--- src/rtl/tone_to_scancode_tx.sv ---
// Plays a note index as a PS/2-style scan-code stream: make, hold, F0 break, code, gap.
// Optional typematic re-strobe during MAKE is enabled by defining TONE_TX_REPEAT_EN.
module tone_to_scancode_tx #(
    parameter int unsigned HOLD_CYCLES   = 1000,
    parameter int unsigned BRK_CYCLES    = 4,
    parameter int unsigned GAP_CYCLES    = 16,
    parameter int unsigned REPEAT_PERIOD = 250
) (
    input  logic       clk,
    input  logic       rst,
    input  logic       note_valid,
    output logic       note_ready,
    input  logic [3:0] med_ma,
    input  logic [3:0] low_ma,
    output logic [7:0] data,
    output logic       data_stb,
    output logic       busy,
    output logic       err
);

    localparam int unsigned MAX_HB  = (HOLD_CYCLES > BRK_CYCLES) ? HOLD_CYCLES : BRK_CYCLES;
    localparam int unsigned MAX_HBG = (MAX_HB > GAP_CYCLES) ? MAX_HB : GAP_CYCLES;
    localparam int unsigned MAX_ALL = (MAX_HBG > REPEAT_PERIOD) ? MAX_HBG : REPEAT_PERIOD;
    localparam int unsigned CNT_W   = $clog2(MAX_ALL) + 1;

    typedef enum logic [2:0] {
        StIdle,
        StMake,
        StBrkF0,
        StBrkCode,
        StGap
    } state_t;

    state_t           state_r;
    logic [CNT_W-1:0] cnt_r;
    logic [7:0]       code_r;
    logic [7:0]       lut_code;
    logic             lut_ok;

`ifdef TONE_TX_REPEAT_EN
    localparam int unsigned REP_W = $clog2(REPEAT_PERIOD) + 1;
    logic [REP_W-1:0] rep_r;
`endif

    // A note comes from exactly one range; both ranges set at once has no scan code.
    always_comb begin
        lut_ok   = 1'b1;
        lut_code = 8'h00;
        if (med_ma == 4'd0) begin
            case (low_ma)
                4'd0:    lut_code = 8'h29;
                4'd1:    lut_code = 8'h58;
                4'd2:    lut_code = 8'h1C;
                4'd3:    lut_code = 8'h1B;
                4'd4:    lut_code = 8'h23;
                4'd5:    lut_code = 8'h2B;
                4'd6:    lut_code = 8'h34;
                4'd7:    lut_code = 8'h33;
                4'd8:    lut_code = 8'h2C;
                4'd9:    lut_code = 8'h43;
                4'd10:   lut_code = 8'h44;
                4'd11:   lut_code = 8'h54;
                4'd12:   lut_code = 8'h5D;
                4'd13:   lut_code = 8'h66;
                default: lut_ok   = 1'b0;
            endcase
        end else if (low_ma == 4'd0) begin
            case (med_ma)
                4'd1:    lut_code = 8'h3B;
                4'd2:    lut_code = 8'h42;
                4'd3:    lut_code = 8'h4B;
                4'd4:    lut_code = 8'h4C;
                4'd5:    lut_code = 8'h52;
                4'd6:    lut_code = 8'h5A;
                4'd7:    lut_code = 8'h71;
                4'd8:    lut_code = 8'h69;
                4'd9:    lut_code = 8'h7A;
                4'd10:   lut_code = 8'h6C;
                default: lut_ok   = 1'b0;
            endcase
        end else begin
            lut_ok = 1'b0;
        end
    end

    always_ff @(posedge clk) begin
        if (rst) begin
            state_r    <= StIdle;
            cnt_r      <= '0;
            code_r     <= 8'h00;
            data       <= 8'h00;
            data_stb   <= 1'b0;
            busy       <= 1'b0;
            err        <= 1'b0;
            note_ready <= 1'b1;
`ifdef TONE_TX_REPEAT_EN
            rep_r      <= '0;
`endif
        end else begin
            data_stb <= 1'b0;
            err      <= 1'b0;
            case (state_r)
                StIdle: begin
                    if (note_valid && note_ready) begin
                        if (lut_ok) begin
                            state_r    <= StMake;
                            code_r     <= lut_code;
                            data       <= lut_code;
                            data_stb   <= 1'b1;
                            busy       <= 1'b1;
                            note_ready <= 1'b0;
                            cnt_r      <= CNT_W'(HOLD_CYCLES);
`ifdef TONE_TX_REPEAT_EN
                            rep_r      <= REP_W'(REPEAT_PERIOD);
`endif
                        end else begin
                            err <= 1'b1;
                        end
                    end
                end
                StMake: begin
                    if (cnt_r == CNT_W'(1)) begin
                        state_r  <= StBrkF0;
                        data     <= 8'hF0;
                        data_stb <= 1'b1;
                        cnt_r    <= CNT_W'(BRK_CYCLES);
                    end else begin
                        cnt_r <= cnt_r - 1'b1;
`ifdef TONE_TX_REPEAT_EN
                        // Exit cycle is excluded by the branch above; F0 strobes there instead.
                        if (rep_r == REP_W'(1)) begin
                            data_stb <= 1'b1;
                            rep_r    <= REP_W'(REPEAT_PERIOD);
                        end else begin
                            rep_r <= rep_r - 1'b1;
                        end
`endif
                    end
                end
                StBrkF0: begin
                    if (cnt_r == CNT_W'(1)) begin
                        state_r  <= StBrkCode;
                        data     <= code_r;
                        data_stb <= 1'b1;
                        cnt_r    <= CNT_W'(BRK_CYCLES);
                    end else begin
                        cnt_r <= cnt_r - 1'b1;
                    end
                end
                StBrkCode: begin
                    if (cnt_r == CNT_W'(1)) begin
                        state_r <= StGap;
                        data    <= 8'h00;
                        cnt_r   <= CNT_W'(GAP_CYCLES);
                    end else begin
                        cnt_r <= cnt_r - 1'b1;
                    end
                end
                StGap: begin
                    if (cnt_r == CNT_W'(1)) begin
                        state_r    <= StIdle;
                        busy       <= 1'b0;
                        note_ready <= 1'b1;
                    end else begin
                        cnt_r <= cnt_r - 1'b1;
                    end
                end
                default: begin
                    state_r    <= StIdle;
                    busy       <= 1'b0;
                    note_ready <= 1'b1;
                end
            endcase
        end
    end

endmodule

--- config.mk ---
export PLATFORM = asap7
export DESIGN_NAME = tone_to_scancode_tx
export DESIGN_NICKNAME = d
export VERILOG_FILES = /design/src/rtl/tone_to_scancode_tx.sv
export SDC_FILE = /design/constraint.sdc
export NUM_CORES = 1
export LEC_CHECK = 0
export BUFFER_PORTS_ARGS = -buffer_cell BUFx2_ASAP7_75t_R
export CAP_MARGIN = 30
export CORE_MARGIN = 2
export CORE_UTILIZATION = 34
export CORNER = BC
export DETAILED_ROUTE_END_ITERATION = 10
export HOLD_SLACK_MARGIN = 15.0
export MAX_ROUTING_LAYER = M5
export REMOVE_ABC_BUFFERS = 1
export SYNTH_ARGS = -nofsm -noshare
export SYNTH_HDL_FRONTEND = slang
export SYNTH_SLANG_ARGS = --single-unit
--- constraint.sdc ---
# times in ps, capacitances in fF
create_clock -name clk -period 610 [get_ports clk]
set_input_delay 61 -clock clk [delete_from_list [all_inputs] [get_ports clk]]
set_output_delay 61 -clock clk [all_outputs]
set_load 10 [all_outputs]
==> flow_results.org, run 1 <==
** Detailed routing
- The first routing iteration left roughly 140 violations.
- DRT antenna net count :: 0
- Dividing the detail-routed via count by the number of cells gives between 6 and 7.
- First drt pass iteration count :: 4
- DR vias :: 2635
- Detailed-route DRC error count :: 0
- Final routed wirelength across all metal layers :: a little over 700 µm
- Detail-routed net length per standard cell :: 1.83 µm

** Floorplan
- Starting density of the core :: between 30% and 40%
- Core region area :: 97.6 µm²
- Die X :: around 14 µm
- Y dimension of the die :: 14.1 µm
- FP Rows :: 36
- Total I/O pin count :: 23
- Full die area :: 199 µm²

** STA
- Worst slew pin tran :: 110 ps
- Setup slack on the critical path of the routed design comes to 361 ps.
- Headroom to the max-slew limit came out at 65.7%.
- The max-slew violation total from the final report came to 0.
- Clock Skews :: ~3.4 ps
- The smallest clock period supported by the final layout is computed as about 250 ps.
- The final number of hold-violating endpoints is 0.
- Unrepaired setup endpoints after global routing :: false
- Setup violations remaining at the end of the flow were counted as 0.
- Hold timing on the final database bottoms out at a slack of between 40 and 50 ps.
- Final period util :: 40.8%
- Summed over all failing endpoints, the final setup total negative slack is 0 ps.
- For this run, the top clock speed supported by timing is 4.02 GHz.

** Cells and area
- Proportion of layout cells with a drive suffix above 1 :: 30.8%
- After filler insertion, the fill cell instance count of the layout stands at 505.
- Registers take around 9.6 µm².
- Area Growth Syn to Fin :: 7.82%
- The repair_antennas step left the layout with diodes totalling 0.
- Area taken by multi-input logic gates :: 21.6 µm²
- Once layout is done, the placed cells without fillers occupy ~37 µm².
- For this run, the post-layout net count is 326.
- Measured on the finished design, the core utilization comes to 38.3%.

** Global routing
- In this run the most used layer during global routing was M2.
- Entering global routing, the biggest net connects 24 pins.
- Summed over all layers, the global routing overflow is 0.
- M3 Track Usage GR :: 8.28%
- The number of global-route vias before repair came to 2398.
- Global routing used 1.20% of the available M4 tracks.
- In the global route stage, overall resource usage came out at ~5.7%.
- For this run, global-route usage on M2 was measured as 10.3%.
- Wire length of the first global-routing pass :: 1150 µm

** Critical path
- Worst setup path category :: in2reg
- Crit end category :: flip-flop
- The worst setup path is launched from a primary input.
- Of all nets on the critical path, the largest fanout is 14.
- CP arrival :: around 290 ps
- STA puts the critical path data required time at 646 ps.

** Power and ir drop
- Combinational cells account for 27.1% of the total power.
- Internal power contribution :: roughly 130 µW
- Cell leakage power :: between 20 and 25 nW
- Net switching is between 30% and 40% of the power.
- Power density cells :: 4910 nW/µm²
- VDD sags by at most 1.84 mV.
- Clock network fraction of total power :: between 20% and 30%
- The share of total power dissipated in sequential elements is 48.9%.
- Power spent charging and discharging nets :: 58.2 µW

** Synthesis
- Yosys instantiated no cell more often than INVx1_ASAP7_75t_R.
- Cells after Synth :: 305
- Counting flops with an async set or reset pin after synthesis yields a share of 0%.
- Synthesis instantiated 33 different standard cells from the library.
- Per-instance average area after synthesis :: 0.114 µm²
- Total of flip-flops plus latches after synthesis :: 33
- Top_reg_cell synth :: DFFHQNx1_ASAP7_75t_R
- For this run, the number of Yosys warnings is 1.
- In the post-synthesis netlist, the biggest area contributors are DFFHQNx1_ASAP7_75t_R (28%), AO21x1_ASAP7_75t_R (6.6%), OA211x2_ASAP7_75t_R (6.4%).
- Most instantiated cells after synthesis :: INVx1_ASAP7_75t_R (44), DFFHQNx1_ASAP7_75t_R (33), AO21x1_ASAP7_75t_R (26)
- Sequential element share of the synthesized area :: around 28%
- The cell area that synthesis handed to floorplanning was around 35 µm².
- Cell type with the largest total area after synthesis :: DFFHQNx1_ASAP7_75t_R
- The share of synthesized area in the top cell type comes to 27.8%.

** Clock tree
- Once the clock tree was built, the setup fixing pass inserted 0 buffers.
- Counting the buffers created by CTS gives 5.
- In this run, post-CTS hold repair placed 0 buffers.
- The H-tree generated during clock tree synthesis spans 2 levels.
- In this run, post-CTS repair resized a total of 0 instances.
- Clock tree synthesis selected as its root buffer the cell BUFx2_ASAP7_75t_R.
- TritonCTS built the clock tree.
- Sinks on the clock net :: 33
- In this run the deepest clock path goes through 2 buffers.
- Clock slew at the register clock pins of the worst setup and hold paths :: 22 ps
- Skew-Pair Late Insertion Delay :: 37 ps

** Placement
- The congestion estimate from routability-driven global placement came to 0.627.
- After detailed placement, the total cell area comes to 36.8 µm².
- Prior to clock tree synthesis, the placed netlist has a worst setup slack of 316 ps.
- Detailed Place HPWL :: ~520 µm
- Count of input and output buffers :: 22

** Run
- # Max-Cap Violations :: 0

** Outcome
- Outcome :: finished clean

** Min path
- In this run the worst hold path is classified as reg2reg.
==> flip-flops by register name (all words and copies together), names as in the netlist <==
register / cells
cnt_r: 11
data: 8
code_r: 7
state_r: 3
busy: 1
data_stb: 1
err: 1
note_ready: 1
==> path summary, 6_finish.rpt <==
path,startpoint,end,slack [ps],depth (start not counted)
min,code_r[0],code_r[0],41,1
max reg2reg,state_r[2],data[2],363,5
max,med_ma[2],data[2],361,7
min reg2reg,code_r[0],code_r[0],41,1
==> worst max-delay path: stages <==
cell                 delay [ps]
BUFx2_ASAP7_75t_R            24
OR4x1_ASAP7_75t_R            52
AO21x1_ASAP7_75t_R           27
AO32x1_ASAP7_75t_R           31
OR2x2_ASAP7_75t_R            36
OR3x1_ASAP7_75t_R            26
OA211x2_ASAP7_75t_R          25
==> kinds of logic (layout without fill, tap and decap cells) <==
| family | after synthesis | in the layout | synth area share (%) |
|---|---|---|---|
| simple gates | 114 | 114 | 30.1 |
| xor+xnor | 4 | 4 | 1.85 |
| flops | 33 | 33 | 27.8 |
| buf+inv | 63 | 73 | 10.0 |
| compound gates | 91 | 91 | 30.3 |
==> through the flow <==
step           total power, mW  cells
6_report                 0.183    387
2_1_floorplan            0.132    286
5_1_grt                  0.189    387
3_3_place_gp             0.143    380
3_5_place_dp             0.143    380
4_1_cts                  0.185    387
==> metal layers <==
metal,up-vias,wire [µm]
M3,125,337
M5,0,20
M2,1402,297
M4,15,53
M1,1093,-
M6,0,0
M7,-,0
==> cell type report <==
type / instances / share of cell area (%)
multi-input combinational: 209 / 57.7
sequential: 33 / 25.7
tap: 72 / 5.62
inverter: 44 / 5.15
timing repair buffer: 22 / 4.29
clock buffer: 7 / 1.48
==> layout by cell type, fill, tap and decap left out, drive strengths merged, types with 5 or more instances in the layout <==
| master | count |
|---|---|
| BUF | 29 |
| OA21 | 15 |
| OR2 | 5 |
| AO21 | 26 |
| NAND2 | 24 |
| INV | 44 |
| DFFHQN | 33 |
| AND3 | 17 |
| AO32 | 5 |
| NOR2 | 9 |
| OA211 | 19 |
| AOI21 | 8 |
| OR4 | 8 |
| OR3 | 21 |
| AND2 | 20 |
==> power by group through the flow <==
stage	Clock [mW]	Sequential, mW	Combinational [mW]
after floorplan	0	0.0927	0.0393
after global placement	0	0.0931	0.0496
after detailed placement	0	0.0930	0.0498
after CTS	0.0450	0.0898	0.0499
after global routing	0.0472	0.0900	0.0522
final	0.0439	0.0897	0.0497
No activity file was read; power rests on OpenSTA's default activity.
==> run 2: changes to the inputs <==
==> constraint.sdc (replaced) <==
# times in ps, capacitances in fF
create_clock -name clk -period 207 [get_ports clk]
set_input_delay 20.7 -clock clk [delete_from_list [all_inputs] [get_ports clk]]
set_output_delay 20.7 -clock clk [all_outputs]
set_load 10 [all_outputs]
==> flow_results.org, run 2 (same netlist as run 1, synthesis figures left out) <==
** STA
- Setup repair after global routing left no endpoint under its margin.
- Final total negative setup slack :: 0 ps
- Worst slew pin tran :: ~110 ps
- Maximum clock frequency :: 4.96 GHz
- The final number of hold-violating endpoints was 0.
- Worst slack on hold paths :: 18.9 ps
- For the final database, setup skew stands at 2.67 ps.
- The max-slew violation total from the final report was 0.
- Total setup violations reported at the end of the flow :: 0
- Final period util :: 97.4%
- For the finished layout, the period the worst path requires is 202 ps.
- Relative slew slack :: 67.0%

** Cells and area
- Count of nets after finishing :: about 370
- The number of antenna diodes in the final layout is 0.
- In the final layout, the share of cells above drive strength 1 is 40.0%.
- Cells fill 42.8% of the core in the end.
- From synthesis to final layout, the design area changed by 20.5%.
- Max reg flops :: 11
- In the layout the commonest cells are INVx1_ASAP7_75t_R (44), BUFx3_ASAP7_75t_R (41), DFFHQNx1_ASAP7_75t_R (33), BUFx2_ASAP7_75t_R (29), AO21x1_ASAP7_75t_R (26).
- More flip-flops sit in one register than any other, and that register is cnt_r.
- Commonest non-fill, non-tap cell in the layout :: INVx1_ASAP7_75t_R
- Registers with the most flip-flops :: cnt_r (11), data (8), code_r (7)
- Post-route standard cell area excluding fillers :: 41.8 µm²

** Detailed routing
- After detailed routing, the number of vias per cell comes to 6.56.
- The first detailed-routing pass ran for 4 iterations.
- Length of routed wiring on M2 :: 314 µm
- Detail-routed net length per standard cell :: 1.76 µm
- Wires add up to about 760 µm.
- Detailed-route DRC error count :: 0
- Total M4 wirelength after detailed routing :: 52 µm
- Number of violations reported at the end of detailed-routing iteration 0 :: 122
- In this run the remaining antenna-violating nets after routing total 0.
- Wire segments on M3 add up to 377 µm in the final route.
- The routed layout has 2835 vias.

** Floorplan
- In this run the horizontal extent of the chip is about 14 µm.
- Core region area :: 97.6 µm²
- For this design the top-level I/O count stands at 23.
- Y dimension of the die :: 14.1 µm
- Starting density of the core :: 35.5%
- Full die area :: around 200 µm²
- The initialized floorplan defines 36 standard-cell rows.

** Critical path
- Kind of start point of the critical path :: flip-flop
- In this run the worst path has a maximum fanout of 6.
- The worst setup path is of the reg2reg kind.
- CP arrival :: about 230 ps
- Worst EP required :: 238 ps
- Crit end category :: flip-flop

** Clock tree
- In this run the clock root is driven by a BUFx2_ASAP7_75t_R.
- The longest clock path from root to sink contains 2 buffers.
- At the later pin of the worst-skew pair, clock insertion delay measures 37 ps.
- TritonCTS buffer count :: 5
- TritonCTS built the clock tree.
- The clock net in this run drives a total of 33 sinks.
- The H-tree was split into 2 levels.
- Clock slew at the register clock pins of the worst setup and hold paths :: approximately 22 ps

** Global routing
- Overflow left after global routing :: 0
- Pin count of the biggest net entering global routing :: 24
- The first global-routing pass estimated roughly 1200 µm of wire.
- Global routing usage summed across all routing layers :: under 10%
- Number of global-route vias before repair :: 2717

** Power and ir drop
- Across the VDD grid, the largest voltage drop is approximately 4.7 mV.
- The design draws between 500 and 600 µW.
- Cell leakage power :: 29.1 nW
- Power density cells :: 13500 nW/µm²

** Placement
- The congestion estimate from routability-driven global placement came to approximately 0.66.
- Count of input and output buffers :: 22
- Post-place instance area :: roughly 41 µm²
- Detailed placement finished with a half-perimeter wire length of approximately 590 µm.

** Outcome
- Outcome :: finished clean

** Min path
- The path class of the tightest hold or removal check is in2reg.

** Run
- Max-cap violations in this run came to 0.
[run 2: path summary, 6_finish.rpt]
path                    from   endpoint  slack [ps]  cells after the start
setup / recovery    cnt_r[7]    data[4]           5                      7
hold reg to reg    code_r[0]  code_r[0]          42                      1
hold / removal    note_valid        err          19                      3
setup reg to reg    cnt_r[7]    data[4]           5                      7
[run 2: repair_timing]
item                                   CTS  global route
setup buffers                            0             3
endpoints found under the hold margin    9             0
resized for setup                        1             2
hold buffers                             1             0
setup endpoints to repair                6            15
[run 2: area by class of cell]
type,instances,area [µm²]
tap,72,2.10
timing repair buffer,67,5.70
multi-input combinational,209,21.9
fill,516,55.9
sequential,33,9.62
clock buffer,7,0.554
inverter,44,1.92
[run 2: worst max-delay path, stage by stage, from the launching register on]
cell	delay (ps)
DFFHQNx1_ASAP7_75t_R	50
AND4x1_ASAP7_75t_R	27
AND5x2_ASAP7_75t_R	35
OAI21x1_ASAP7_75t_R	10
OR2x2_ASAP7_75t_R	25
BUFx3_ASAP7_75t_R	19
NAND2x1_ASAP7_75t_R	8
OA211x2_ASAP7_75t_R	20
[run 2: power breakdown]
part           total (mW)  switching (mW)  internal, mW
logic               0.172          0.0917        0.0800
registers           0.262         0.00694         0.255
clock network       0.132          0.0814        0.0503
total               0.565           0.180         0.385
[run 2: per-layer routing]
layer | part of all wire, % | up-vias | track usage [%]
M5 | 2.2 | 0 | 1.27
M7 | 0 | - | -
M2 | 41 | 1518 | 10.1
M4 | 6.8 | 16 | 1.24
M6 | 0 | 0 | -
M1 | - | 1183 | -
M3 | 49 | 118 | 9.47
[run 2: per-stage QoR]
stage | instances | worst slack (ps)
3_5_place_dp | 421 | -6.66
6_report | 432 | 5.35
5_1_grt | 432 | 0.374
3_3_place_gp | 421 | -3.77
4_1_cts | 429 | 0.474
2_1_floorplan | 286 | -23.7
==> run 3: changes to the inputs <==
--- a/config.mk
+++ b/config.mk
@@ -5,12 +5,12 @@
 export SDC_FILE = /design/constraint.sdc
 export NUM_CORES = 1
 export LEC_CHECK = 0
-export BUFFER_PORTS_ARGS = -buffer_cell BUFx2_ASAP7_75t_R
 export CAP_MARGIN = 30
 export CORE_MARGIN = 2
 export CORE_UTILIZATION = 34
 export CORNER = BC
 export DETAILED_ROUTE_END_ITERATION = 10
+export DONT_BUFFER_PORTS = 1
 export HOLD_SLACK_MARGIN = 15.0
 export MAX_ROUTING_LAYER = M5
 export REMOVE_ABC_BUFFERS = 1
==> flow_results.org, run 3 (same netlist as run 1, synthesis figures left out) <==
** Detailed routing
- After detailed routing, the number of vias per cell comes to between 6 and 7.
- DRT antenna net count :: 0
- Wire length on M3 :: 352 µm
- Dividing the detail-routed wire length by the instance count gives 1.81 µm.
- DR vias :: 2756
- Wires add up to 742 µm.
- Detailed-route DRC error count :: 0
- For this block, the initial DRC count from the detailed router was 87.
- Length of routed wiring on M2 :: 310 µm
- Total M4 wirelength after detailed routing :: between 50 and 60 µm
- The first detailed-routing pass took 3 iterations.

** Clock tree
- Counting along the longest clock path gives a buffer depth of 2.
- The clock drives 33 sinks.
- Hold repair after CTS inserted 13 buffers.
- Clock-pin slew was measured on the worst setup and hold paths at 23 ps.
- Clock tree from TritonCTS :: built
- TritonCTS buffer count :: 5
- The later pin in the worst-skew pair is clocked with a latency of 38 ps.
- Library cell used as clock root buffer :: BUFx2_ASAP7_75t_R
- The H-tree generated during clock tree synthesis spans 2 levels.

** Global routing
- Entering global routing, the biggest net connects 24 pins.
- The number of global-route vias before repair came to 2487.
- The first global-routing pass estimated between 1000 and 1500 µm of wire.
- After global routing the overflow that remains totals 0.
- Global routing usage summed across all routing layers :: under 10%

** Critical path
- Data on the critical path arrives at its endpoint at 239 ps.
- Of all nets on the critical path, the largest fanout is 10.
- The critical path in this run is classified as reg2reg.
- The worst setup path is launched from a flip-flop.
- Worst EP required :: 246 ps
- The setup check on the worst reg-to-reg path leaves a slack of 7 ps.
- The worst setup path is captured at a flip-flop.

** Power and ir drop
- IR drop worst, VDD :: roughly 4.2 mV
- Power density cells :: around 13000 nW/µm²
- In this run the static leakage power is between 20 and 30 nW.
- Overall power consumption :: 537 µW

** Cells and area
- Filler cell count :: around 500
- Registers with the most flip-flops :: cnt_r (11), data (8), code_r (7)
- Commonest non-fill, non-tap cell in the layout :: INVx1_ASAP7_75t_R
- Top register by number of flip-flops :: cnt_r
- Count of nets after finishing :: 348
- Most used cells in the layout excluding fill and tap cells :: INVx1_ASAP7_75t_R (44), DFFHQNx1_ASAP7_75t_R (33), BUFx3_ASAP7_75t_R (29), AO21x1_ASAP7_75t_R (26), NAND2x1_ASAP7_75t_R (24)
- The repair_antennas step left the layout with diodes totalling 0.
- Relative to the synthesized area, the layout overhead comes to 14.8%.
- The register with the most flip-flops in the layout has 11 of them.
- Sequential standard cell area :: between 9 and 10 µm²
- The multi-input combinational cells in the finished layout cover a total of around 22 µm².
- Proportion of layout cells with a drive suffix above 1 :: 35.9%

** STA
- Setup violations remaining at the end of the flow were counted as 0.
- The max-slew violation total from the final report was 0.
- Worst slew pin tran :: 108 ps
- The final critical path takes up 96.5% of the cycle.
- On the final layout, the worst hold slack is -24.8 ps.
- The final number of hold-violating endpoints was 8.
- Maximum clock frequency :: 5.01 GHz
- Time the final worst path needs with I/O delays and setup :: about 200 ps
- Relative slew slack :: between 60% and 70%
- Clock skew on the completed layout was measured at between 3 and 4 ps.
- Unrepaired setup endpoints after global routing :: false
- For the final routed database, the setup TNS stands at 0 ps.

** Floorplan
- Core region area :: 97.6 µm²
- Starting density of the core :: 35.5%
- Total I/O pin count :: 23
- In this run the core area contains 36 standard-cell rows.
- The floorplan step defined a die boundary enclosing 199 µm².
- The die is 14.1 µm wide.
- The floorplan step set the die height to 14.1 µm.

** Run
- # Max-Cap Violations :: 0

** Placement
- In this run the tool buffered the top-level ports with 0 buffer cells.
- At the end of routability-driven placement, the weighted congestion stood at roughly 0.63.
- Detailed placement ended at an HPWL of 556 µm.

** Min path
- Hold crit path type :: in2reg

** Outcome
- Violations in the final reports :: hold timing
- The flow ran to the end, but the final reports show violations.
-- run 3: path summary, 6_finish.rpt --
path,startpoint,to,depth (start not counted)
worst min-delay path,rst,cnt_r[10],1
worst max-delay path,cnt_r[9],cnt_r[8],6
worst min register to register,data[3],data[3],1
worst max register to register,cnt_r[9],cnt_r[8],6
-- run 3: layer usage --
layer / GRT usage, % / vias up / part of all wire [%]
M1: - / 1137 / -
M4: 1.58 / 15 / 7.7
M7: - / - / 0
M2: 10.2 / 1487 / 42
M5: 1.29 / 0 / 2.8
M3: 8.77 / 117 / 47
M6: - / 0 / 0
-- run 3: through the flow --
step                      cells  utilization (%)  setup WS, ps  instance area [µm²]
after floorplan             286                -         -23.7                 33.1
after global placement      387             38.8         -2.43                 37.9
after detailed placement    387             38.8         -4.94                 37.9
after CTS                   407             40.3          1.11                 39.4
after global routing        409             40.8          1.36                 39.8
final                       409             40.8          7.22                 39.8
-- run 3: critical path: stages, from the launching register on --
cell	delay [ps]
DFFHQNx1_ASAP7_75t_R	46
AND4x1_ASAP7_75t_R	19
AND5x2_ASAP7_75t_R	26
OR3x1_ASAP7_75t_R	24
AND2x2_ASAP7_75t_R	24
OR5x1_ASAP7_75t_R	34
OA211x2_ASAP7_75t_R	26
-- run 3: layout make-up --
class / count / area share [%]
well taps: 72 / 5.28
flip-flops and latches: 33 / 24.2
clock buffers: 7 / 1.39
repair buffers: 44 / 9.49
inverters: 44 / 4.84
multi-input cells: 209 / 54.8
-- run 3: power by group --
part | switching, mW | internal, mW | total [mW]
logic | 0.0753 | 0.0693 | 0.145
clock network | 0.0796 | 0.0503 | 0.130
registers | 0.00688 | 0.255 | 0.262
-- run 3: what timing repair did --
action | CTS | global route
gates resized for setup | 0 | 2
hold endpoints to repair | 15 | 10
setup buffers | 0 | 2
setup endpoints to repair | 0 | 21
